File: config.mk
export PLATFORM = asap7
export DESIGN_NAME = seg_scan_driver
export DESIGN_NICKNAME = d
export VERILOG_FILES = /design/src/rtl/seg_scan_driver.sv
export SDC_FILE = /design/constraint.sdc
export NUM_CORES = 1
export LEC_CHECK = 0
export BUFFER_PORTS_ARGS = -buffer_cell BUFx3_ASAP7_75t_R
export CAP_MARGIN = 20
export CORE_ASPECT_RATIO = 0.7
export CORE_UTILIZATION = 64
export CORNER = WC
export DETAILED_ROUTE_END_ITERATION = 6
export GPL_ROUTABILITY_DRIVEN = 0
export GPL_TIMING_DRIVEN = 0
export PLACE_DENSITY = 0.87
export SLEW_MARGIN = 25
export SYNTH_ARGS = -nofsm -noshare
export SYNTH_HDL_FRONTEND = slang
export SYNTH_SLANG_ARGS = --single-unit
export TNS_END_PERCENT = 100
File: constraint.sdc
# times in ps, capacitances in fF
create_clock -name clk -period 800 [get_ports clk]
set_clock_uncertainty 20 [all_clocks]
set_input_delay 80 -clock clk [delete_from_list [all_inputs] [get_ports clk]]
set_output_delay 80 -clock clk [all_outputs]
set_load 3 [all_outputs]
File: src/rtl/seg_scan_driver.sv
// Time-multiplexed scan driver for an 8-digit common-anode 7-segment display.
// Optional per-digit decimal point storage is enabled by defining SEG_DP_EN.
module seg_scan_driver #(
    parameter int unsigned SCAN_DIV = 100000,
    parameter int unsigned DEAD_CYC = 1000
) (
    input  logic       clk,
    input  logic       rst,
    input  logic       power_led,
    input  logic       wr_en,
`ifdef SEG_DP_EN
    input  logic       wr_dp,
`endif
    input  logic [2:0] wr_addr,
    input  logic [3:0] wr_data,
    input  logic [7:0] blank_mask,
    output logic [2:0] num,
    output logic [7:0] sel,
    output logic [6:0] seg,
    output logic       dp
);

    localparam int unsigned PcW = (SCAN_DIV > 1) ? $clog2(SCAN_DIV) : 1;
    localparam logic [PcW-1:0] PcMax = PcW'(SCAN_DIV - 1);

    logic [7:0][3:0] dig_q, dig_d;
    logic [PcW-1:0]  pc_q, pc_d;
    logic [2:0]      num_q, num_d;
    logic [7:0]      sel_q, sel_d;
    logic [6:0]      seg_q, seg_d;
    logic [31:0]     pc_ext;
    logic            dead;
    logic            lit;

    function automatic logic [6:0] hex_glyph(input logic [3:0] v);
        logic [6:0] g;
        unique case (v)
            4'h0: g = 7'b1000000;
            4'h1: g = 7'b1111001;
            4'h2: g = 7'b0100100;
            4'h3: g = 7'b0110000;
            4'h4: g = 7'b0011001;
            4'h5: g = 7'b0010010;
            4'h6: g = 7'b0000010;
            4'h7: g = 7'b1111000;
            4'h8: g = 7'b0000000;
            4'h9: g = 7'b0010000;
            4'hA: g = 7'b0001000;
            4'hB: g = 7'b0000011;
            4'hC: g = 7'b1000110;
            4'hD: g = 7'b0100001;
            4'hE: g = 7'b0000110;
            4'hF: g = 7'b0001110;
        endcase
        return g;
    endfunction

    always_comb begin
        dig_d = dig_q;
        if (wr_en) begin
            dig_d[wr_addr] = wr_data;
        end

        // Display off holds the scan at the start of slot 0.
        pc_d  = '0;
        num_d = '0;
        if (power_led) begin
            if (pc_q == PcMax) begin
                num_d = num_q + 3'd1;
            end else begin
                pc_d  = pc_q + 1'b1;
                num_d = num_q;
            end
        end

        pc_ext = 32'(pc_q);
        dead   = pc_ext < DEAD_CYC;
        lit    = power_led && !dead && !blank_mask[num_q];

        sel_d = lit ? ~(8'h01 << num_q) : 8'hFF;
        seg_d = power_led ? hex_glyph(dig_q[num_q]) : 7'h7F;
    end

    always_ff @(posedge clk) begin
        if (rst) begin
            dig_q <= '0;
            pc_q  <= '0;
            num_q <= '0;
            sel_q <= 8'hFF;
            seg_q <= 7'h7F;
        end else begin
            dig_q <= dig_d;
            pc_q  <= pc_d;
            num_q <= num_d;
            sel_q <= sel_d;
            seg_q <= seg_d;
        end
    end

`ifdef SEG_DP_EN
    logic [7:0] dp_reg_q, dp_reg_d;
    logic       dp_q, dp_d;

    always_comb begin
        dp_reg_d = dp_reg_q;
        if (wr_en) begin
            dp_reg_d[wr_addr] = wr_dp;
        end
        dp_d = ~(lit && dp_reg_q[num_q]);
    end

    always_ff @(posedge clk) begin
        if (rst) begin
            dp_reg_q <= '0;
            dp_q     <= 1'b1;
        end else begin
            dp_reg_q <= dp_reg_d;
            dp_q     <= dp_d;
        end
    end

    assign dp = dp_q;
`else
    assign dp = 1'b1;
`endif

    assign num = num_q;
    assign sel = sel_q;
    assign seg = seg_q;

endmodule

==> results.md, run 1 <==
* Power Internal at 108 uW
* Synth warn at 1
* Synth Flop Type: DFFHQNx1
* IO buf count at 36
* Clock sink count at 67
* Hold Path Class: in -> reg
* Most Used Layer, Global Route: M2
* Placed Area at approximately 53 sq um
* PostCTS Resize Cnt at 0
* Crit path kind: reg -> reg
* Clock share of power at 32.4%
* WL final at slightly above 800 um
* Post-synthesis cell count at a little under 400
* Fin. Hold Viols at 0
* Vias in the first global route at approximately 3100
* Leak at ~0.76 uW
* Switch Pwr at around 35 uW
* Hold path start: power_led
* Slew Viols, Final at 0
* Final setup fails at 0
* Initial DRC Count at just over 50
* 1st-pass router iterations at 3
* Worst Setup SP: pc_q[0]$_SDFF_PP0_
* Synthesized cell area at ~48 sq um
* Worst-path clk slew at between 50 and 60 ps
* Die height at around 9.3 um
* Drt via density at just under 7
* Fraction of layout cells with a size suffix above 1 at 42.9%
* Max-Cap Viols at 0
* Worst EP arrival at 670 ps
* Routed Antenna Nets at 0
* Ports placed on the boundary at 38
* Leading area contributor after synthesis: DFFHQNx1
* Syn_area_per_cell at ~0.12 sq um
* Initial Util at roughly two thirds
* Peak supply drop at around 0.0010 V
* First-pass GRT wire length at 1370 um
* Remaining global-route overflow at 0
* Net count after synthesis at 405
* RSZ-0062 raised after global routing: false
* Core box area at 72.4 sq um
* Crit. End Element: register
* Hpwl dp at about 630 um
* Num CTS Buffers at 9
* Routing usage on M3 at approximately 17%
* Critical Path RT at about 860 ps
* Top cells by area, synth: DFFHQNx1, NAND2x1, BUFx2
* Switching Share at 24.3%
* Largest net degree at the start of global routing at 12
* Area grow syn2layout at 12.7%
* H-Tree Depth at 3
* Setup TNS at 0 ps
* Placed instance count at 474
* Fin nets at 452
* Final Cell Area at between 50 and 60 sq um
* R2r startpoint: pc_q[0]$_SDFF_PP0_
* Final period util at 76.8%
* Crit Path Max Fanout at 6
* FP Rows at 26
* Die area at approximately 110 sq um
* GR Layer Usage M4 at ~3.5%
* Top-area cell type share of the netlist area at about two fifths
* PwrDens at roughly 2600 mW/mm^2
* WL per Instance at 1.70 um
* Fin util at 74.8%
* CTS Root Cell: BUFx2
* Max-slew headroom at 66.7%
* Fraction of registers with async set/reset at 0%
* Cell with the most instances after synthesis: DFFHQNx1
* Post-synth top cells: DFFHQNx1, BUFx2, NAND2x1
* Sequential fraction of design power at 56.6%
* Clock Latency Late Sink at 98 ps
* Detailed-route via count at between 3000 and 4000
* Combinational power share at a little over a tenth
* GR Util M2 at around 22%
* Setup bufs post-CTS at 0
* Post-synthesis sequential area ratio at 40.6%
* Startpoint type of the worst setup path: register
* DRC at 0
* Yosys cell types at 25
* Die X at 12.4 um
* Maximum clock frequency at 1630 MHz
* Status: complete, no violations
* Flops & latches, synth at 67
* Min cycle time layout at about 600 ps
* Max clock buf depth at 2
* Ant diodes at 0
* Final non-filler cell total at 490
* Worst Max-Slew Pin Slew at 107 ps
* GRT Total Usage at 9.27%
* TritonCTS clock tree: built
* Hold Buf Count CTS at 0
[power by group through the flow]
stage	sequential (uW)	clock (uW)	combinational, uW
floorplan	84.4	0	11.6
global placement	84.6	0	15.4
detailed placement	84.6	0	15.7
CTS	81.3	46.7	15.8
global route	81.4	49.5	16.4
finish	81.3	46.5	15.7
[layout by cell type (no fill, tap or decap)]
cell type	instances
OAI21x1	4
OR3x1	24
MAJx2	1
NOR3x1	2
AO21x1	23
DFFHQNx1	67
XOR2x2	3
BUFx3	36
NOR2x1	10
BUFx10	1
AND4x1	3
INVx3	3
BUFx4f	3
TIEHIx1	1
OR2x2	6
OA211x2	32
BUFx2	64
OR5x1	4
AO22x1	5
XNOR2x1	1
OR4x1	3
AND2x2	35
AND3x1	20
AND5x1	2
XNOR2x2	2
AO221x1	6
AO222x2	2
NAND2x1	47
INVx1	28
[metal layers]
layer,routed length (um),up-vias
M2,327,1746
M5,30,2
M6,0,0
M4,83,40
M3,388,196
M7,0,-
M1,-,1372
[through the flow]
stage                     power, uW  hold WS, ps  worst slack [ps]
after floorplan                96.1         77.9               225
after global placement          100         81.5               206
after detailed placement        100         82.2               197
after CTS                       144         15.1               184
after global routing            147         8.24               167
final                           144         16.3               186
[critical path, cell delays in order, from the launching register on]
cell and delay [ps]:
DFFHQNx1 112, OR5x1 98, OR5x1 105, OR5x1 94
OR2x2 53, OR3x1 57, XNOR2x1 21, AND2x2 31
[layout make-up]
class,count,area (sq um)
clock inverters,3,0.219
well taps,52,1.52
plain buffers,55,4.01
inverters,28,1.22
tie cells,1,0.0437
fillers,392,18.2
multi-input cells,235,23.3
clock buffers,13,1.21
flip-flops and latches,67,19.5
repair buffers,36,3.15
[registers in the layout, summed over array words and instances, names as in the netlist]
name and flops:
dig_q 32, num 3, pc_q 17, seg 7, sel 8
[cell families after synthesis]
kind of cell,after synthesis,synth area share (%)
AND/OR/NAND/NOR,156,29.2
adder cells (fa/ha/maj),1,0.273
other,1,0.0910
AO/OA/AOI/OAI,72,16.8
flip-flops,67,40.6
buffers and inverters,83,10.9
XOR/XNOR,6,2.03
[final timing paths]
kind	to	slack, ps	cells past startpoint
setup / recovery	pc_q[16]$_SDFF_PP0_	186	7
hold / removal	pc_q[4]$_SDFF_PP0_	16	3
setup reg to reg	pc_q[16]$_SDFF_PP0_	186	7
hold reg to reg	pc_q[12]$_SDFF_PP0_	83	2
No activity file was read; power rests on OpenSTA's default activity.
==> run 2: changes to the inputs <==
--- a/config.mk
+++ b/config.mk
@@ -8,12 +8,12 @@
 export BUFFER_PORTS_ARGS = -buffer_cell BUFx3_ASAP7_75t_R
 export CAP_MARGIN = 20
 export CORE_ASPECT_RATIO = 0.7
-export CORE_UTILIZATION = 64
+export CORE_UTILIZATION = 53
 export CORNER = WC
 export DETAILED_ROUTE_END_ITERATION = 6
 export GPL_ROUTABILITY_DRIVEN = 0
 export GPL_TIMING_DRIVEN = 0
-export PLACE_DENSITY = 0.87
+export PLACE_DENSITY = 0.77
 export SLEW_MARGIN = 25
 export SYNTH_ARGS = -nofsm -noshare
 export SYNTH_HDL_FRONTEND = slang
==> constraint.sdc (replaced) <==
# times in ps, capacitances in fF
create_clock -name clk -period 529 [get_ports clk]
set_clock_uncertainty 20 [all_clocks]
set_input_delay 52.9 -clock clk [delete_from_list [all_inputs] [get_ports clk]]
set_output_delay 52.9 -clock clk [all_outputs]
set_load 3 [all_outputs]
==> results.md, run 2 (synthesized netlist as in run 1, its figures left out) <==
* Fin Hold WS at between 20 and 30 ps
* Ant diodes at 0
* Initial DRC Count at just over 50
* Hold path endpoint: dig_q[3]$_SDFFE_PP0P_
* Largest net degree at the start of global routing at 13
* Crit. End Element: register
* 1st-pass router iterations at 4
* IO buf count at 36
* PwrDens at roughly 4700 mW/mm^2
* Die height at between 9 and 10 um
* Maximum clock frequency at ~1900 MHz
* Switching Share at between 20% and 30%
* DRC at 0
* R2r startpoint: pc_q[2]$_SDFF_PP0_
* Max-slew headroom at 68.4%
* Hold Path Class: in -> reg
* Status: finished with violations
* R2R Path End: pc_q[16]$_SDFF_PP0_
* Fin nets at between 400 and 500
* Crit Path Max Fanout at 4
* Startpoint type of the worst setup path: register
* Final setup fails at 1
* RSZ-0062 raised after global routing: true
* Largest register FFs at 32
* CTS Root Cell: BUFx4
* Drt via density at 6.72
* Worst EP arrival at slightly below 600 ps
* Commonest non-fill, non-tap cell in the layout: DFFHQNx1
* Clock Latency Late Sink at ~91 ps
* Hold path start: wr_data[3]
* Num CTS Buffers at 9
* Worst Max-Slew Pin Slew at between 100 and 150 ps
* Reg2reg setup slack at -3 ps
* H-Tree Depth at 3
* Vias in the first global route at about 3200
* Most frequent cells in the layout: DFFHQNx1, BUFx2, NAND2x1
* Switch Pwr at 55.7 uW
* Die X at roughly 13 um
* Fin. Hold Viols at 0
* Peak supply drop at about 0.0015 V
* Fraction of layout cells with a size suffix above 1 at between 40% and 50%
* Ports placed on the boundary at 38
* Max clock buf depth at 2
* Clock share of power at 44.4%
* Hold Path Depth at 3
* Setup slack after layout at -3.23 ps
* Clock sink count at 67
* Core box area at slightly below 90 sq um
* Initial Util at 54.1%
* R2R cell count at 7
* Sequential fraction of design power at approximately 47%
* Leak at about 0.8 uW
* Worst-path clk slew at 35 ps
* Detailed-route via count at approximately 3400
* Reg with most FFs: dig_q
* Fin util at 63.6%
* Remaining global-route overflow at 0
* First-pass GRT wire length at between 1000 and 1500 um
* GRT Total Usage at slightly above 8%
* Area grow syn2layout at 17.5%
* Max-Cap Viols at 0
* TritonCTS clock tree: built
* Die area at about 130 sq um
* Combinational power share at ~9%
* Power Internal at 208 uW
* WL per Instance at approximately 1.7 um
* Critical Path RT at 586 ps
* Setup TNS at -3.23 ps
* Final period util at 101%
* Routed Antenna Nets at 0
* Crit path kind: reg -> reg
* Slew Viols, Final at 0
* Violated checks: setup timing
* FP Rows at 29
* WL final at roughly 840 um
* Min cycle time layout at between 500 and 600 ps
* Hpwl dp at around 590 um
==> run 2: through the flow <==
| step | setup slack (ps) | instance area [sq um] | instances | total power (uW) |
|---|---|---|---|---|
| final | -3.23 | 56.5 | 508 | 264 |
| after global routing | -11.9 | 56.5 | 508 | 270 |
| after CTS | -2.63 | 56.1 | 504 | 265 |
| after detailed placement | -69.0 | 52.9 | 480 | 151 |
| after global placement | -61.7 | 52.9 | 480 | 151 |
| after floorplan | -41.2 | 48.1 | 386 | 145 |
==> run 2: worst max-delay path, stage by stage (launching register included) <==
cell      delay [ps]
DFFHQNx1          96
OR5x1             79
OR5x1             76
OR5x1             89
OR2x2             50
OR3x1             54
XNOR2x1           22
AND2x2            32
==> run 2: worst max path at each step <==
stage	start	end	slack [ps]	depth (start not counted)
final	pc_q[2]$_SDFF_PP0_	pc_q[16]$_SDFF_PP0_	-3	7
after global routing	pc_q[2]$_SDFF_PP0_	pc_q[16]$_SDFF_PP0_	-12	7
after CTS	pc_q[2]$_SDFF_PP0_	pc_q[16]$_SDFF_PP0_	-3	7
after detailed placement	pc_q[0]$_SDFF_PP0_	pc_q[16]$_SDFF_PP0_	-69	7
after global placement	pc_q[0]$_SDFF_PP0_	pc_q[16]$_SDFF_PP0_	-62	7
after floorplan	pc_q[0]$_SDFF_PP0_	pc_q[16]$_SDFF_PP0_	-41	7
==> run 2: timing repair <==
| item | in CTS | in global routing |
|---|---|---|
| endpoints found under the setup margin | 10 | 4 |
| pin swaps | 2 | 4 |
| hold endpoints to repair | 4 | 0 |
| setup buffers | 7 | 5 |
| hold buffers | 1 | 0 |
| cloned | 0 | 0 |
| gates resized for setup | 1 | 5 |
==> run 2: power groups by stage <==
stage | combinational [uW] | sequential (uW) | clock (uW)
global route | 25.0 | 123 | 122
CTS | 23.9 | 123 | 118
detailed placement | 23.4 | 128 | 0
finish | 23.9 | 123 | 117
floorplan | 17.3 | 128 | 0
global placement | 23.1 | 128 | 0
==> run 2: metal layers <==
metal / track usage, % / routed length [um]
M7: 0 / 0
M3: 14.8 / 383
M4: 3.62 / 80
M2: 18.7 / 351
M5: 2.24 / 26
M6: 0 / 0
==> run 2: final cells by class <==
type	instances	area, sq um
clock inverter	2	0.175
tie	1	0.0437
clock buffer	14	2.41
fill	460	32.3
inverter	28	1.24
buffer	54	3.98
timing repair buffer	49	4.13
multi-input combinational	235	23.3
tap	58	1.69
sequential	67	19.5
==> run 3: changes to the inputs <==
--- a/config.mk
+++ b/config.mk
@@ -14,6 +14,8 @@
 export GPL_ROUTABILITY_DRIVEN = 0
 export GPL_TIMING_DRIVEN = 0
 export PLACE_DENSITY = 0.77
+export SKIP_CTS_REPAIR_TIMING = 1
+export SKIP_LAST_GASP = 1
 export SLEW_MARGIN = 25
 export SYNTH_ARGS = -nofsm -noshare
 export SYNTH_HDL_FRONTEND = slang
==> results.md, run 3 (synthesized netlist as in run 1, its figures left out) <==
* Setup WS pre-CTS at -69.0 ps
* Fin. Hold Viols at 0
* Violated checks: setup timing
* GR Util M2 at 18.5%
* Maximum clock frequency at 1790 MHz
* Crit path kind: reg -> reg
* Final non-filler cell total at about 500
* R2R cell count at 7
* Vias in the first global route at between 3000 and 4000
* Layout fillers at around 460
* 1st-pass router iterations at 4
* Worst-path clk slew at approximately 38 ps
* Max-slew headroom at a little under 70%
* Core box area at just under 90 sq um
* Max clock buf depth at 2
* R2R Path End: pc_q[16]$_SDFF_PP0_
* WL per Instance at 1.63 um
* Max-Cap Viols at 0
* Leak at 0.820 uW
* Placed instance count at between 400 and 500
* CP endpoint: pc_q[16]$_SDFF_PP0_
* Reg2reg setup slack at -29 ps
* Initial DRC Count at 70
* Ant diodes at 0
* Setup slack after layout at -29.2 ps
* Min cycle time layout at ~560 ps
* Crit. End Element: register
* Most Used Layer, Global Route: M2
* Die X at 13.4 um
* CTS Root Cell: BUFx4
* Clock sink count at 67
* Worst Max-Slew Pin Slew at 101 ps
* GR Layer Usage M4 at around 3.6%
* Die height at ~10 um
* RSZ-0062 raised after global routing: true
* Fraction of layout cells with a size suffix above 1 at approximately 46%
* R2r startpoint: pc_q[4]$_SDFF_PP0_
* Drt via density at approximately 6.7
* Remaining global-route overflow at 0
* Clock Latency Late Sink at about 94 ps
* Worst Setup SP: pc_q[4]$_SDFF_PP0_
* Slew Viols, Final at 0
* Startpoint type of the worst setup path: register
* First-pass GRT wire length at 1360 um
* DRC at 0
* Largest stage delay, worst path at between 90 and 100 ps
* Hpwl dp at approximately 600 um
* Commonest non-fill, non-tap cell in the layout: BUFx2
* CP max-delay cell: OR5x1
* Status: finished with violations
* Fin nets at ~470
* Final period util at 106%
* Fin Hold WS at about 22 ps
* Crit Path Max Fanout at 4
* FP Rows at 29
* Worst-path cell chain: OR5x1, OR5x1, OR5x1, OR2x2, OR3x1, XNOR2x1, AND2x2
* Hold Path Class: in -> reg
* TritonCTS clock tree: built
* Routed Antenna Nets at 0
* CP top delay family: simple AND/OR/NAND/NOR gates
* Area grow syn2layout at 18.7%
* Design Power at about 270 uW
* Critical path depth in cells at 7
* Largest net degree at the start of global routing at 13
* Crit path buf inv count at 0
* GRT Total Usage at under 10%
* Final setup fails at 5
* Num CTS Buffers at 9
* Ports placed on the boundary at 38
* Setup TNS at -86.2 ps
* Initial Util at 54.1%
* IO buf count at 36
* Detailed-route via count at roughly 3400
* Critical Path RT at 588 ps
* Die area at between 100 and 150 sq um
* Crit path top cell by count: OR5x1
* WL final at roughly 840 um
* Reg with most FFs: dig_q
* PwrDens at about 4600 mW/mm^2
* Most frequent cells in the layout: BUFx2, DFFHQNx1, NAND2x1
* Largest register FFs at 32
* Peak supply drop at between 0.0015 and 0.002 V
* Routing usage on M3 at about 15%
* H-Tree Depth at 3
* Worst EP arrival at between 600 and 700 ps
==> run 3: changes by cell type in the layout (fill, tap and decap cells not counted), sizes merged <==
cell,change
BUF,+7
==> run 3: layout make-up <==
cell class / count / area [sq um] / area share [%]
repair buffers: 55 / 4.55 / 7.98
plain buffers: 55 / 4.07 / 7.13
well taps: 58 / 1.69 / 2.97
inverters: 28 / 1.24 / 2.17
multi-input cells: 235 / 23.3 / 40.9
flip-flops and latches: 67 / 19.6 / 34.3
clock buffers: 14 / 2.41 / 4.22
clock inverters: 2 / 0.175 / 0.307
tie cells: 1 / 0.0437 / 0.0767
==> run 3: report_power, final <==
part | total, uW | internal, uW | switching, uW | leakage (uW)
logic | 24.1 | 13.3 | 10.3 | 0.585
registers | 123 | 121 | 1.67 | 0.184
clock network | 118 | 73.6 | 44.3 | 0.0502
total | 265 | 208 | 56.3 | 0.820
==> run 3: worst min path at each step <==
stage,from,end,cells past startpoint
global placement,pc_q[4]$_SDFF_PP0_,pc_q[4]$_SDFF_PP0_,2
finish,power_led,pc_q[3]$_SDFF_PP0_,4
floorplan,power_led,num[0]$_SDFFE_PP0P_,2
detailed placement,pc_q[4]$_SDFF_PP0_,pc_q[4]$_SDFF_PP0_,2
global route,power_led,pc_q[4]$_SDFF_PP0_,4
CTS,power_led,pc_q[3]$_SDFF_PP0_,3
==> run 3: per-layer routing <==
layer | up-vias | wire [um] | part of all wire (%)
M1 | 1411 | - | -
M6 | 0 | 0 | 0
M7 | - | 0 | 0
M2 | 1802 | 345 | 41
M3 | 198 | 383 | 45
M5 | 0 | 26 | 3.1
M4 | 38 | 86 | 10
==> run 3: stage by stage <==
stage          instance area, sq um  utilization (%)
4_1_cts                        55.5             62.5
3_3_place_gp                   52.9             59.6
6_report                       57.0             64.2
3_5_place_dp                   52.9             59.6
2_1_floorplan                  48.1                -
5_1_grt                        57.0             64.2
==> run 3: tightest hold or removal path, cell delays in order <==
cell	delay (ps)
BUFx2	23
BUFx3	25
AND2x2	34
AND3x1	25
